[src/rtl/bnn_layer_sequencer.sv]
// bnn_layer_sequencer
// Central controller for the BNN inference datapath. On iSTART it walks the layers
// CONV1, CONV2, CONV3, FCL1 and FCL2. For each layer it streams read addresses, strobes the
// accumulator, comparator and pooling logic, writes result bits into the 112-bit final
// register, and writes that register back to memory. oDONE pulses for one cycle after FCL2.
//
// Ports
//   iCLK, iRST            clock, synchronous active-high reset
//   iCLR                  synchronous abort to IDLE
//   iSTART                start one inference (sampled only in IDLE)
//   oLAYER                0 IDLE, 1 CONV1, 2 CONV2, 3 CONV3, 4 FCL1, 5 FCL2
//   oMEM_SEL              read source (0 MEM0, 1 MEM1)
//   oRd_EN, oRd_ADDR      memory read strobe and address
//   oAcc_EN, oAcc_CLR     accumulator add / clear-after-sample
//   oCmp_EN, oPool_FIRST  comparator sample, first compare of a pool window
//   oRegWr_EN, oReg_ADDR  final register bit write and bit address
//   oRegRd_EN             final register write-back strobe
//   oMem0_WE, oMem1_WE    write-back target (MEM0 for FCL2, MEM1 otherwise)
//   oBUSY, oDONE          not idle / end-of-inference pulse
module bnn_layer_sequencer #(
  parameter int unsigned AW        = 12,
  parameter int unsigned RAW       = 7,
  parameter int unsigned CONV_ACC  = 9,
  parameter int unsigned FCL_ACC   = 12,
  parameter int unsigned CONV_NOUT = 112,
  parameter int unsigned FCL1_NOUT = 112,
  parameter int unsigned FCL2_NOUT = 8,
  parameter int unsigned POOL      = 4,
  parameter int unsigned LAT       = 2
) (
  input  logic           iCLK,
  input  logic           iRST,
  input  logic           iCLR,
  input  logic           iSTART,
  output logic [2:0]     oLAYER,
  output logic           oMEM_SEL,
  output logic           oRd_EN,
  output logic [AW-1:0]  oRd_ADDR,
  output logic           oAcc_EN,
  output logic           oAcc_CLR,
  output logic           oCmp_EN,
  output logic           oPool_FIRST,
  output logic           oRegWr_EN,
  output logic [RAW-1:0] oReg_ADDR,
  output logic           oRegRd_EN,
  output logic           oMem0_WE,
  output logic           oMem1_WE,
  output logic           oBUSY,
  output logic           oDONE
);

  localparam int unsigned CW = 16;

  typedef enum logic [2:0] {
    StIdle  = 3'd0,
    StConv1 = 3'd1,
    StConv2 = 3'd2,
    StConv3 = 3'd3,
    StFcl1  = 3'd4,
    StFcl2  = 3'd5,
    StDone  = 3'd6
  } layer_e;

  typedef enum logic [2:0] {
    PhRead  = 3'd0,
    PhDrain = 3'd1,
    PhCmp   = 3'd2,
    PhFlush = 3'd3,
    PhWb    = 3'd4
  } phase_e;

  layer_e         layer_q, layer_d;
  phase_e         phase_q, phase_d;
  logic [CW-1:0]  acc_cnt_q, acc_cnt_d;
  logic [CW-1:0]  lat_cnt_q, lat_cnt_d;
  logic [CW-1:0]  pool_cnt_q, pool_cnt_d;
  logic [AW-1:0]  rd_addr_q, rd_addr_d;
  logic [RAW-1:0] reg_addr_q, reg_addr_d;
  logic           reg_wr_q, reg_wr_d;

  logic           active;
  logic           is_conv;
  logic [CW-1:0]  acc_n;
  logic [CW-1:0]  pw_n;
  logic [RAW-1:0] nout_last;

  // Per-layer settings.
  always_comb begin
    active  = (layer_q != StIdle) && (layer_q != StDone);
    is_conv = (layer_q == StConv1) || (layer_q == StConv2) || (layer_q == StConv3);
    acc_n   = is_conv ? CW'(CONV_ACC) : CW'(FCL_ACC);
    pw_n    = is_conv ? CW'(POOL) : CW'(1);
    case (layer_q)
      StFcl1:  nout_last = RAW'(FCL1_NOUT - 1);
      StFcl2:  nout_last = RAW'(FCL2_NOUT - 1);
      default: nout_last = RAW'(CONV_NOUT - 1);
    endcase
  end

  always_ff @(posedge iCLK) begin
    if (iRST || iCLR) begin
      layer_q    <= StIdle;
      phase_q    <= PhRead;
      acc_cnt_q  <= '0;
      lat_cnt_q  <= '0;
      pool_cnt_q <= '0;
      rd_addr_q  <= '0;
      reg_addr_q <= '0;
      reg_wr_q   <= 1'b0;
    end else begin
      layer_q    <= layer_d;
      phase_q    <= phase_d;
      acc_cnt_q  <= acc_cnt_d;
      lat_cnt_q  <= lat_cnt_d;
      pool_cnt_q <= pool_cnt_d;
      rd_addr_q  <= rd_addr_d;
      reg_addr_q <= reg_addr_d;
      reg_wr_q   <= reg_wr_d;
    end
  end

  always_comb begin
    layer_d    = layer_q;
    phase_d    = phase_q;
    acc_cnt_d  = acc_cnt_q;
    lat_cnt_d  = lat_cnt_q;
    pool_cnt_d = pool_cnt_q;
    rd_addr_d  = rd_addr_q;
    reg_addr_d = reg_addr_q;
    reg_wr_d   = 1'b0;

    // Bit address advances after its write pulse but saturates at the layer's last bit.
    if (reg_wr_q && (reg_addr_q != nout_last)) begin
      reg_addr_d = reg_addr_q + 1'b1;
    end

    unique case (layer_q)
      StIdle: begin
        if (iSTART) begin
          layer_d    = StConv1;
          phase_d    = PhRead;
          acc_cnt_d  = '0;
          lat_cnt_d  = '0;
          pool_cnt_d = '0;
          rd_addr_d  = '0;
          reg_addr_d = '0;
        end
      end
      StDone: begin
        layer_d = StIdle;
      end
      default: begin
        unique case (phase_q)
          PhRead: begin
            rd_addr_d = rd_addr_q + 1'b1;
            if (acc_cnt_q == acc_n - 1'b1) begin
              acc_cnt_d = '0;
              phase_d   = (LAT == 0) ? PhCmp : PhDrain;
            end else begin
              acc_cnt_d = acc_cnt_q + 1'b1;
            end
          end
          PhDrain: begin
            if (lat_cnt_q == CW'(LAT) - 1'b1) begin
              lat_cnt_d = '0;
              phase_d   = PhCmp;
            end else begin
              lat_cnt_d = lat_cnt_q + 1'b1;
            end
          end
          PhCmp: begin
            if (pool_cnt_q == pw_n - 1'b1) begin
              // Window closed: reg_addr_q still names the bit this window produces.
              pool_cnt_d = '0;
              reg_wr_d   = 1'b1;
              phase_d    = (reg_addr_q == nout_last) ? PhFlush : PhRead;
            end else begin
              pool_cnt_d = pool_cnt_q + 1'b1;
              phase_d    = PhRead;
            end
          end
          PhFlush: begin
            phase_d = PhWb;
          end
          PhWb: begin
            phase_d    = PhRead;
            rd_addr_d  = '0;
            reg_addr_d = '0;
            layer_d    = (layer_q == StFcl2) ? StDone : layer_e'(layer_q + 3'd1);
          end
          default: begin
            phase_d = PhRead;
          end
        endcase
      end
    endcase
  end

  always_comb begin
    oLAYER      = 3'd0;
    oMEM_SEL    = 1'b0;
    oRd_EN      = 1'b0;
    oCmp_EN     = 1'b0;
    oAcc_CLR    = 1'b0;
    oPool_FIRST = 1'b0;
    oRegRd_EN   = 1'b0;
    oMem0_WE    = 1'b0;
    oMem1_WE    = 1'b0;
    if (active) begin
      oLAYER      = layer_q;
      oMEM_SEL    = (layer_q != StConv1);
      oRd_EN      = (phase_q == PhRead);
      oCmp_EN     = (phase_q == PhCmp);
      oAcc_CLR    = (phase_q == PhCmp);
      oPool_FIRST = (phase_q == PhCmp) && (pool_cnt_q == '0);
      oRegRd_EN   = (phase_q == PhWb);
      oMem0_WE    = (phase_q == PhWb) && (layer_q == StFcl2);
      oMem1_WE    = (phase_q == PhWb) && (layer_q != StFcl2);
    end
    oRegWr_EN = reg_wr_q;
    oRd_ADDR  = rd_addr_q;
    oReg_ADDR = reg_addr_q;
    oBUSY     = (layer_q != StIdle);
    oDONE     = (layer_q == StDone);
  end

  // Read strobe delayed by the memory + popcount latency.
  if (LAT == 0) begin : g_no_lat
    assign oAcc_EN = oRd_EN;
  end else begin : g_lat
    logic [LAT-1:0] acc_dly_q;
    always_ff @(posedge iCLK) begin
      if (iRST || iCLR) begin
        acc_dly_q <= '0;
      end else begin
        acc_dly_q <= (acc_dly_q << 1) | LAT'(oRd_EN);
      end
    end
    assign oAcc_EN = acc_dly_q[LAT-1];
  end

endmodule
[config.mk]
export PLATFORM = ihp-sg13g2
export DESIGN_NAME = bnn_layer_sequencer
export DESIGN_NICKNAME = d
export VERILOG_FILES = /design/src/rtl/bnn_layer_sequencer.sv
export SDC_FILE = /design/constraint.sdc
export NUM_CORES = 1
export LEC_CHECK = 0
export BUFFER_PORTS_ARGS = -buffer_cell sg13g2_buf_2
export CORE_MARGIN = 18
export CORE_UTILIZATION = 45
export CTS_BUF_LIST = sg13g2_buf_16
export CTS_CLUSTER_DIAMETER = 40
export DETAILED_ROUTE_END_ITERATION = 12
export PLACE_DENSITY = 0.74
export SLEW_MARGIN = 20
export SYNTH_ARGS = -nofsm -noshare
export SYNTH_HDL_FRONTEND = slang
export SYNTH_SLANG_ARGS = --single-unit
[constraint.sdc]
create_clock -name iCLK -period 1.8 [get_ports iCLK]
set_clock_uncertainty 0.1 [all_clocks]
set_input_delay 0.09 -clock iCLK [delete_from_list [all_inputs] [get_ports iCLK]]
set_output_delay 0.09 -clock iCLK [all_outputs]
set_load 0.02 [all_outputs]
==> results of run 1 <==
## per-stage QoR
stage	hold slack (ps)	area, µm²	cells	setup WS [ps]
CTS	5.58	9540	640	149
finish	33.9	9540	640	123
detailed placement	159	8750	619	151
floorplan	144	8590	588	461
global placement	151	8750	619	276
global route	11.2	9540	640	18.2
## worst max-delay path by stage
stage	start	end	slack, ps	cells after the start
after floorplan	acc_cnt_q[0]	acc_cnt_q[12]	460	8
after global placement	layer_q[2]	oRd_ADDR[1]	280	7
after detailed placement	layer_q[2]	oRd_ADDR[8]	150	7
after CTS	layer_q[2]	oRd_ADDR[8]	150	7
after global routing	layer_q[2]	oRd_ADDR[6]	20	7
final	layer_q[2]	oRd_ADDR[8]	120	7
## Yosys cell counts, drive strengths merged
cell type	number
a21o	4
a21oi	35
a22oi	4
and2	19
and3	5
and4	7
buf	34
dfrbpq	76
inv	20
mux2	4
nand2	32
nand2b	3
nand3	34
nand3b	7
nand4	22
nor2	86
nor2b	5
nor3	15
nor4	15
o21ai	27
or2	5
or3	5
tiehi	1
xnor2	14
xor2	34
## power by group
| group | switching (µW) | internal (µW) | total (µW) |
|---|---|---|---|
| sequential | 3.28 | 2290 | 2300 |
| combinational | 86.6 | 28.8 | 115 |
| clock | 553 | 1370 | 1920 |
| total | 643 | 3690 | 4330 |
## per-layer routing
layer	vias to the layer above	share of wire [%]	track usage, %
Metal1	1984	-	-
Metal2	1699	53	17.7
Metal3	104	44	10.3
Metal4	0	3.1	0.111
Metal5	-	0	0
## worst register-to-register path: stages (launching register included)
cell and delay, ps:
dfrbpq_1 220, buf_1 150, nor2b_1 220, nand2_2 160
o21ai_1 150, o21ai_1 280, buf_2 210, nor2_2 70
## cells by family after synthesis
| group | count (synthesis) | share of synthesized area (%) |
|---|---|---|
| simple gates | 260 | 29.5 |
| compound gates | 70 | 8.23 |
| buf+inv | 54 | 6.29 |
| mux | 4 | 0.902 |
| xor+xnor | 48 | 8.66 |
| flops | 76 | 46.3 |
| other cells | 1 | 0.0902 |
## sequential cells by signal (all words and copies together) (netlist names)
signal / count
oRd_ADDR: 12
oReg_ADDR: 7
phase_q: 3
layer_q: 3
lat_cnt_q: 16
g_lat.acc_dly_q: 2
pool_cnt_q: 16
acc_cnt_q: 16
oRegWr_EN: 1
## area by class of cell
| type | count | area, µm² |
|---|---|---|
| multi-input cells | 382 | 3810 |
| clock buffers | 17 | 771 |
| clock inverters | 4 | 21.8 |
| tie cells | 76 | 552 |
| repair buffers | 65 | 550 |
| fillers | 987 | 8110 |
| inverters | 20 | 116 |
| flip-flops and latches | 76 | 3720 |
==> results.toml, run 1 <==
[synth]
syn_inst = 513
synth_top_area_share_pct = 46.3
yosys_warnings = 1
synth_area_um2 = 8050
synth_seq_cells = 76
syn_area_per_cell_um2 = 15.7
netlist-cell-type-count = 36
yosysTopAreaCell = "dfrbpq_1"
synth_area_leaders = "dfrbpq_1, nor2_1, xor2_1, a21oi_1, nand3_1"
seq_area_frac_synth_pct = 46.3

[worst_setup_path]
r2r_slack_ps = 120
required_ps = 1790
cp_slowest_cell = "o21ai_1"
cpLargestDelayFamily = "simple AND/OR/NAND/NOR gates"
rr_endpoint = "oRd_ADDR[8]"
worstPathMaxFanout = 8
crit_type = "flop to flop"
crit_buf_inv = 2
rr_worst_depth = 7
worstReg2RegStart = "layer_q[2]"
cpMostUsedCell = "o21ai_1"
worstSetupEndpointType = "flop"
critPathMaxStageDelay_ps = 280
crit_path_start_kind = "flop"
crit_arrival_ps = 1670
path_cells = "buf_1 -> nor2b_1 -> nand2_2 -> o21ai_1 -> o21ai_1 -> buf_2 -> nor2_2"

[timing]
setup_violations = 0
drv_fanout = 1
worst_pin_slew_ps = 380
fin_tns_setup_ps = 0
hold_violations = 0
fin_crit_ps = 1680
finalMaxSlewViolations = 0
slew_headroom_pct = 84.8
max_freq_mhz = 596
layout_worst_path_cycle_share_pct = 93.2
rsz0062_at_grt = "no"

[hold_path]
hp-start = "iCLR"
hold_end = "acc_cnt_q[0]"
hold_depth = 3
hold_path.class = "input pin to flop"

[detailed_routing]
drcViolationCount = 0
via_per_inst = 5.92
dr.pass1.iters = 4
drt-initial-drc-count = 177
vias = 3787
wl_metal4_um = 424
wl_per_cell_um = 21.6
final_antenna_net_count = 0
wl_metal3_um = 6080
wirelength_um = 13800
metal2_length_um = 7320

[clock_network]
clkSinkCount = 76
cts_max_level = 4
cts_tree = "built"
clk_latency_ps = 220
cts_buffers = 17
cts_resized = 0
cts_buffer_depth = 2
hold_buffers = 0
path_clk_slew_ps = 20
post-cts-setup-buffers = 0
cts_root_buffer = "buf_16"

[floorplan]
dieArea_um2 = 28800
num_io_pins = 38
die_width_um = 170
start_util_pct = 45.6
core_area_um2 = 17700
tapCellCount = 0
die_y_um = 170
rows = 35

[outcome]
outcome = "complete, but fails checks"
violations = "max-fanout violations"

[global_route]
grt_max_degree = 17
gr-usage-all-layers_pct = 6.82
grt_pass1_wl_um = 22800
antenna_found_initial = 0
grt_pass1_vias = 3809
grt_overflow = 0

[final_layout]
area_growth_pct = 18.6
n_antenna_cell = 0
postLayoutCoreUtil_pct = 54.0
nets = 642
final_cell_mix = "dfrbpq_1, tiehi, nor2_1, buf_2"
drive_gt1_share_pct = 11.7

[placed_design]
dp_hpwl_um = 10500
portBuffers = 37
place_congestion = 0.464

[pwr]
powerDensity_nw_per_um2 = 454
total_power_uw = 4330
ir_worst_vdd_mv = 23.6
p_leak_uw = 0.552

[run]
cap_violations = 0
No activity file was read; power rests on OpenSTA's default activity.
==> run 2, diff against run 1 <==
--- a/config.mk
+++ b/config.mk
@@ -8,7 +8,6 @@
 export BUFFER_PORTS_ARGS = -buffer_cell sg13g2_buf_2
 export CORE_MARGIN = 18
 export CORE_UTILIZATION = 45
-export CTS_BUF_LIST = sg13g2_buf_16
 export CTS_CLUSTER_DIAMETER = 40
 export DETAILED_ROUTE_END_ITERATION = 12
 export PLACE_DENSITY = 0.74
==> run 2 against run 1 <==
  * Highest routed layer is now Metal5
  * Global-route usage shrank 0.073 points
  * Register-to-register slack gained 97 ps
  * Utilization shrank 1.8 points
  * The flow still finishes with violations (max-fanout violations)
  * Critical endpoint is now oRd_EN
  * Largest cell class unchanged
==> results.toml, run 2 (synthesis results as in run 1) <==
[floorplan]
die_width_um = 170
dieArea_um2 = 28800
start_util_pct = 45.6
rows = 35
core_area_um2 = 17700
num_io_pins = 38
die_y_um = 170
tapCellCount = 0

[final_layout]
largestRegisters = "acc_cnt_q: 16 flops, lat_cnt_q: 16 flops, pool_cnt_q: 16 flops"
area_growth_pct = 14.7
fin_area_um2 = 9220
final_cell_mix = "dfrbpq_1, tiehi, nor2_1, buf_2"
n_antenna_cell = 0
final_cells = 645
nets = 647
drive_gt1_share_pct = 11.8

[timing]
slew_headroom_pct = 88.0
drv_fanout = 1
setup_violations = 0
max_freq_mhz = 619
hold_violations = 0
fin_crit_ps = 1610
layout_worst_path_cycle_share_pct = 89.7
finalMaxSlewViolations = 0
rsz0062_at_grt = "no"
fin_tns_setup_ps = 0
worst_pin_slew_ps = 302

[worst_setup_path]
worstSetupPathDepth = 6
worstPathMaxFanout = 8
worstSetupEndpointType = "output port"
critPathMaxStageDelay_ps = 230
crit_buf_inv = 3
cpLargestDelayFamily = "simple AND/OR/NAND/NOR gates"
crit_arrival_ps = 1420
crit_path_start_kind = "flop"
r2r_slack_ps = 220
worstReg2RegStart = "layer_q[0]"
required_ps = 1610
path_cells = "buf_1 -> nor2b_1 -> nand2_2 -> inv_2 -> nor2_1 -> buf_2"
cp_slowest_cell = "dfrbpq_1"
rr_endpoint = "pool_cnt_q[15]"
rr_worst_depth = 6
crit_type = "flop to output port"

[outcome]
outcome = "complete, but fails checks"
violations = "max-fanout violations"

[pwr]
p_leak_uw = 0.559
ir_worst_vdd_mv = 13.2
powerDensity_nw_per_um2 = 382

[global_route]
grt_pass1_wl_um = 22600
metal4_usage_pct = 0.0635
grt_pass1_vias = 3781
busiest_layer = "Metal2"
gr-usage-all-layers_pct = 6.75
grt_overflow = 0
antenna_found_initial = 0
grt_util_metal3_pct = 10.4
grt_util_metal2_pct = 17.3
grt_max_degree = 17

[clock_network]
path_clk_slew_ps = 30
clk_latency_ps = 330
cts_root_buffer = "buf_4"
cts_tree = "built"
clkSinkCount = 76
cts_buffers = 17
cts_resized = 0
cts_buffer_depth = 2
cts_max_level = 4

[placed_design]
place_congestion = 0.464
place_inst = 619
portBuffers = 37
placed_area_um2 = 8750
dp_hpwl_um = 10500

[detailed_routing]
via_per_inst = 5.93
wl_per_cell_um = 21.4
drcViolationCount = 0
drt-initial-drc-count = 182
vias = 3827
dr.pass1.iters = 4
wirelength_um = 13800
final_antenna_net_count = 0

[hold_path]
hold_path.class = "input pin to flop"
hp-start = "iRST"
hold_depth = 5
hold_end = "oRd_ADDR[2]"

[run]
cap_violations = 0
[run 2: changes by cell type in the layout (fill, tap and decap cells not counted), sizes merged]
cell and delta:
dlygate4sd3 +2, buf +3
[run 2: worst max-delay path by stage]
stage / to / startpoint / slack, ps
after floorplan: acc_cnt_q[12] / acc_cnt_q[0] / 460
after global placement: oRd_ADDR[1] / layer_q[2] / 280
after detailed placement: oRd_ADDR[8] / layer_q[2] / 150
after CTS: oRd_ADDR[6] / layer_q[2] / 140
after global routing: oRd_EN / layer_q[2] / 90
final: oRd_EN / layer_q[2] / 190
[run 2: cell type report]
class | count | area (µm²)
fill | 1026 | 8430
tie | 76 | 552
timing repair buffer | 70 | 611
multi-input combinational | 382 | 3810
inverter | 20 | 116
clock buffer | 17 | 392
sequential | 76 | 3720
clock inverter | 4 | 21.8
[run 2: what timing repair did]
item                                    in CTS  in global routing
hold buffers                                 2                  0
setup buffers                                0                  3
endpoints found under the setup margin       0                  1
hold endpoints to repair                     2                  0
[run 2: worst register-to-register path, stage by stage, from the launching register on]
cell      delay, ps
dfrbpq_1        250
nor2_1          220
and2_1          200
a21o_1          140
nand4_1         270
or3_1           200
a21oi_1          70
[run 2: metrics by stage]
stage	power, µW	util [%]	setup slack (ps)	hold slack (ps)
finish	3530	52.3	186	27.7
global placement	2420	49.6	276	151
floorplan	2400	-	461	144
CTS	3560	52.1	139	26.1
detailed placement	2430	49.6	151	159
global route	3640	52.3	87.5	26.7
[run 2: routing by layer]
metal	part of all wire [%]	routed length, µm	vias to the layer above
Metal1	-	-	1997
Metal2	52	7140	1714
Metal3	44	6120	114
Metal4	3.9	539	2
Metal5	0.014	2	-
[run 2: power by group]
part           total (µW)  internal, µW  switching [µW]
Clock                1120           676             440
Sequential           2290          2290            3.24
Combinational         119          32.7            86.6
==> run 3, diff against run 2 <==
--- a/config.mk
+++ b/config.mk
@@ -10,6 +10,7 @@
 export CORE_UTILIZATION = 45
 export CTS_CLUSTER_DIAMETER = 40
 export DETAILED_ROUTE_END_ITERATION = 12
+export HOLD_SLACK_MARGIN = 0.1
 export PLACE_DENSITY = 0.74
 export SLEW_MARGIN = 20
 export SYNTH_ARGS = -nofsm -noshare
==> constraint.sdc (replaced) <==
create_clock -name iCLK -period 1.8 [get_ports iCLK]
set_clock_uncertainty 0.1 [all_clocks]
set_input_delay 0.18 -clock iCLK [delete_from_list [all_inputs] [get_ports iCLK]]
set_output_delay 0.18 -clock iCLK [all_outputs]
set_load 0.02 [all_outputs]
==> run 3 against run 2 <==
  * Routed wire length shrank 1.9%
  * First-iteration DRC count grew 29%
  * Total power grew 0.23%
  * Utilization is essentially flat
  * Critical path type unchanged
  * Setup slack lost 54 ps
  * Global-route usage shrank 0.13 points
  * Register-to-register slack lost 70 ps
  * Count of clock-buffer cells in the layout is the same
  * The run still ends with max-fanout violations unresolved
==> results.toml, run 3 (synthesis results as in run 1) <==
[timing]
max_freq_mhz = 600
holdWs_ps = 128
fin_crit_ps = 1670
slew_headroom_pct = 85.1
layout_worst_path_cycle_share_pct = 92.7
finalMaxSlewViolations = 0
worst_pin_slew_ps = 374
drv_fanout = 1
hold_violations = 0
setup_violations = 0

[final_layout]
nets = 644
nFillCells = 1008
postLayoutCoreUtil_pct = 52.3
drive_gt1_share_pct = 12.0
area_growth_pct = 14.7
n_antenna_cell = 0
final_cells = 642
final_cell_mix = "dfrbpq_1, tiehi, nor2_1, buf_2"
largestRegisters = "acc_cnt_q: 16 flops, lat_cnt_q: 16 flops, pool_cnt_q: 16 flops"

[detailed_routing]
drt-initial-drc-count = 234
wl_metal4_um = 573
dr.pass1.iters = 5
metal2_length_um = 6920
wl_metal3_um = 6040
wl_per_cell_um = 21.1
wirelength_um = 13500
final_antenna_net_count = 0
via_per_inst = 6.00
top_layer_used = "Metal4"
drcViolationCount = 0
vias = 3851

[outcome]
violations = "max-fanout violations"
outcome = "complete, but fails checks"

[floorplan]
start_util_pct = 45.6
core_area_um2 = 17700
die_width_um = 170
num_io_pins = 38
rows = 35
die_y_um = 170
tapCellCount = 0
dieArea_um2 = 28800

[worst_setup_path]
worstPathMaxFanout = 6
crit_type = "flop to output port"
crit_arrival_ps = 1390
crit_path_start_kind = "flop"
path_cells = "buf_1 -> nor2b_1 -> or3_1 -> nand2_1 -> nor4_2 -> buf_2"
critPathMaxStageDelay_ps = 220
required_ps = 1520
cp_slowest_cell = "dfrbpq_1"
worstSetupEndpointType = "output port"

[clock_network]
cts_root_buffer = "buf_4"
clk_latency_ps = 340
clkSinkCount = 76
cts_max_level = 4
path_clk_slew_ps = 30
cts_buffer_depth = 2
cts_buffers = 17
cts_tree = "built"

[global_route]
grt_overflow = 0
antenna_found_initial = 0
grt_max_degree = 17
grt_pass1_vias = 3718
grt_pass1_wl_um = 22200
gr-usage-all-layers_pct = 6.62

[pwr]
ir_worst_vdd_mv = 5.95
p_leak_uw = 0.566
powerDensity_nw_per_um2 = 383

[placed_design]
dp_hpwl_um = 10200
place_inst = 619
place_congestion = 0.483
portBuffers = 37

[run]
cap_violations = 0

[hold_path]
hold_path.class = "input pin to flop"
-- run 3: changes by cell type in the layout (fill, tap and decap cells not counted), sizes merged --
cell | previous run | this run
buf | 85 | 82
-- run 3: worst paths after layout --
kind	start	end	slack [ps]	cells after the start
max reg2reg	layer_q[2]	oRd_ADDR[1]	150	7
min	iRST	pool_cnt_q[6]	130	4
min reg2reg	g_lat.acc_dly_q[0]	g_lat.acc_dly_q[1]	160	1
max	layer_q[1]	oPool_FIRST	130	6
-- run 3: per-layer routing --
layer   track usage, %  vias up
Metal1               -     1987
Metal2            16.7     1707
Metal3            10.5      157
Metal4               0        0
Metal5               0        -
-- run 3: cell type report --
| type | instances | area, µm² | area share [%] |
|---|---|---|---|
| Tie cell | 76 | 552 | 5.97 |
| Clock inverter | 4 | 21.8 | 0.236 |
| Timing Repair Buffer | 67 | 608 | 6.58 |
| Sequential cell | 76 | 3720 | 40.3 |
| Clock buffer | 17 | 392 | 4.25 |
| Inverter | 20 | 116 | 1.26 |
| Multi-Input combinational cell | 382 | 3820 | 41.4 |
-- run 3: critical path, delay by kind of cell (launching register included) --
family                 cells  cell delay (ps)
buffers and inverters      2              300
flip-flops                 1              220
AND/OR/NAND/NOR            4              540
-- run 3: power by group --
part	switching (µW)	internal [µW]	total, µW
Sequential	3.36	2290	2290
Clock	445	676	1120
Combinational	87.0	35.0	122
-- run 3: repair_timing --
action                                  in CTS  in global routing
endpoints found under the setup margin       0                  1
resized for setup                            0                  1
setup buffers                                0                  0
endpoints found under the hold margin        2                  0
hold buffers                                 2                  0
-- run 3: through the flow --
step	setup WS (ps)	power, µW	area, µm²	TNS (ps)
detailed placement	174	2430	8770	0
global route	-25.9	3660	9230	-25.9
finish	132	3530	9230	0
global placement	264	2430	8770	0
CTS	69.4	3560	9220	0
floorplan	461	2400	8590	0
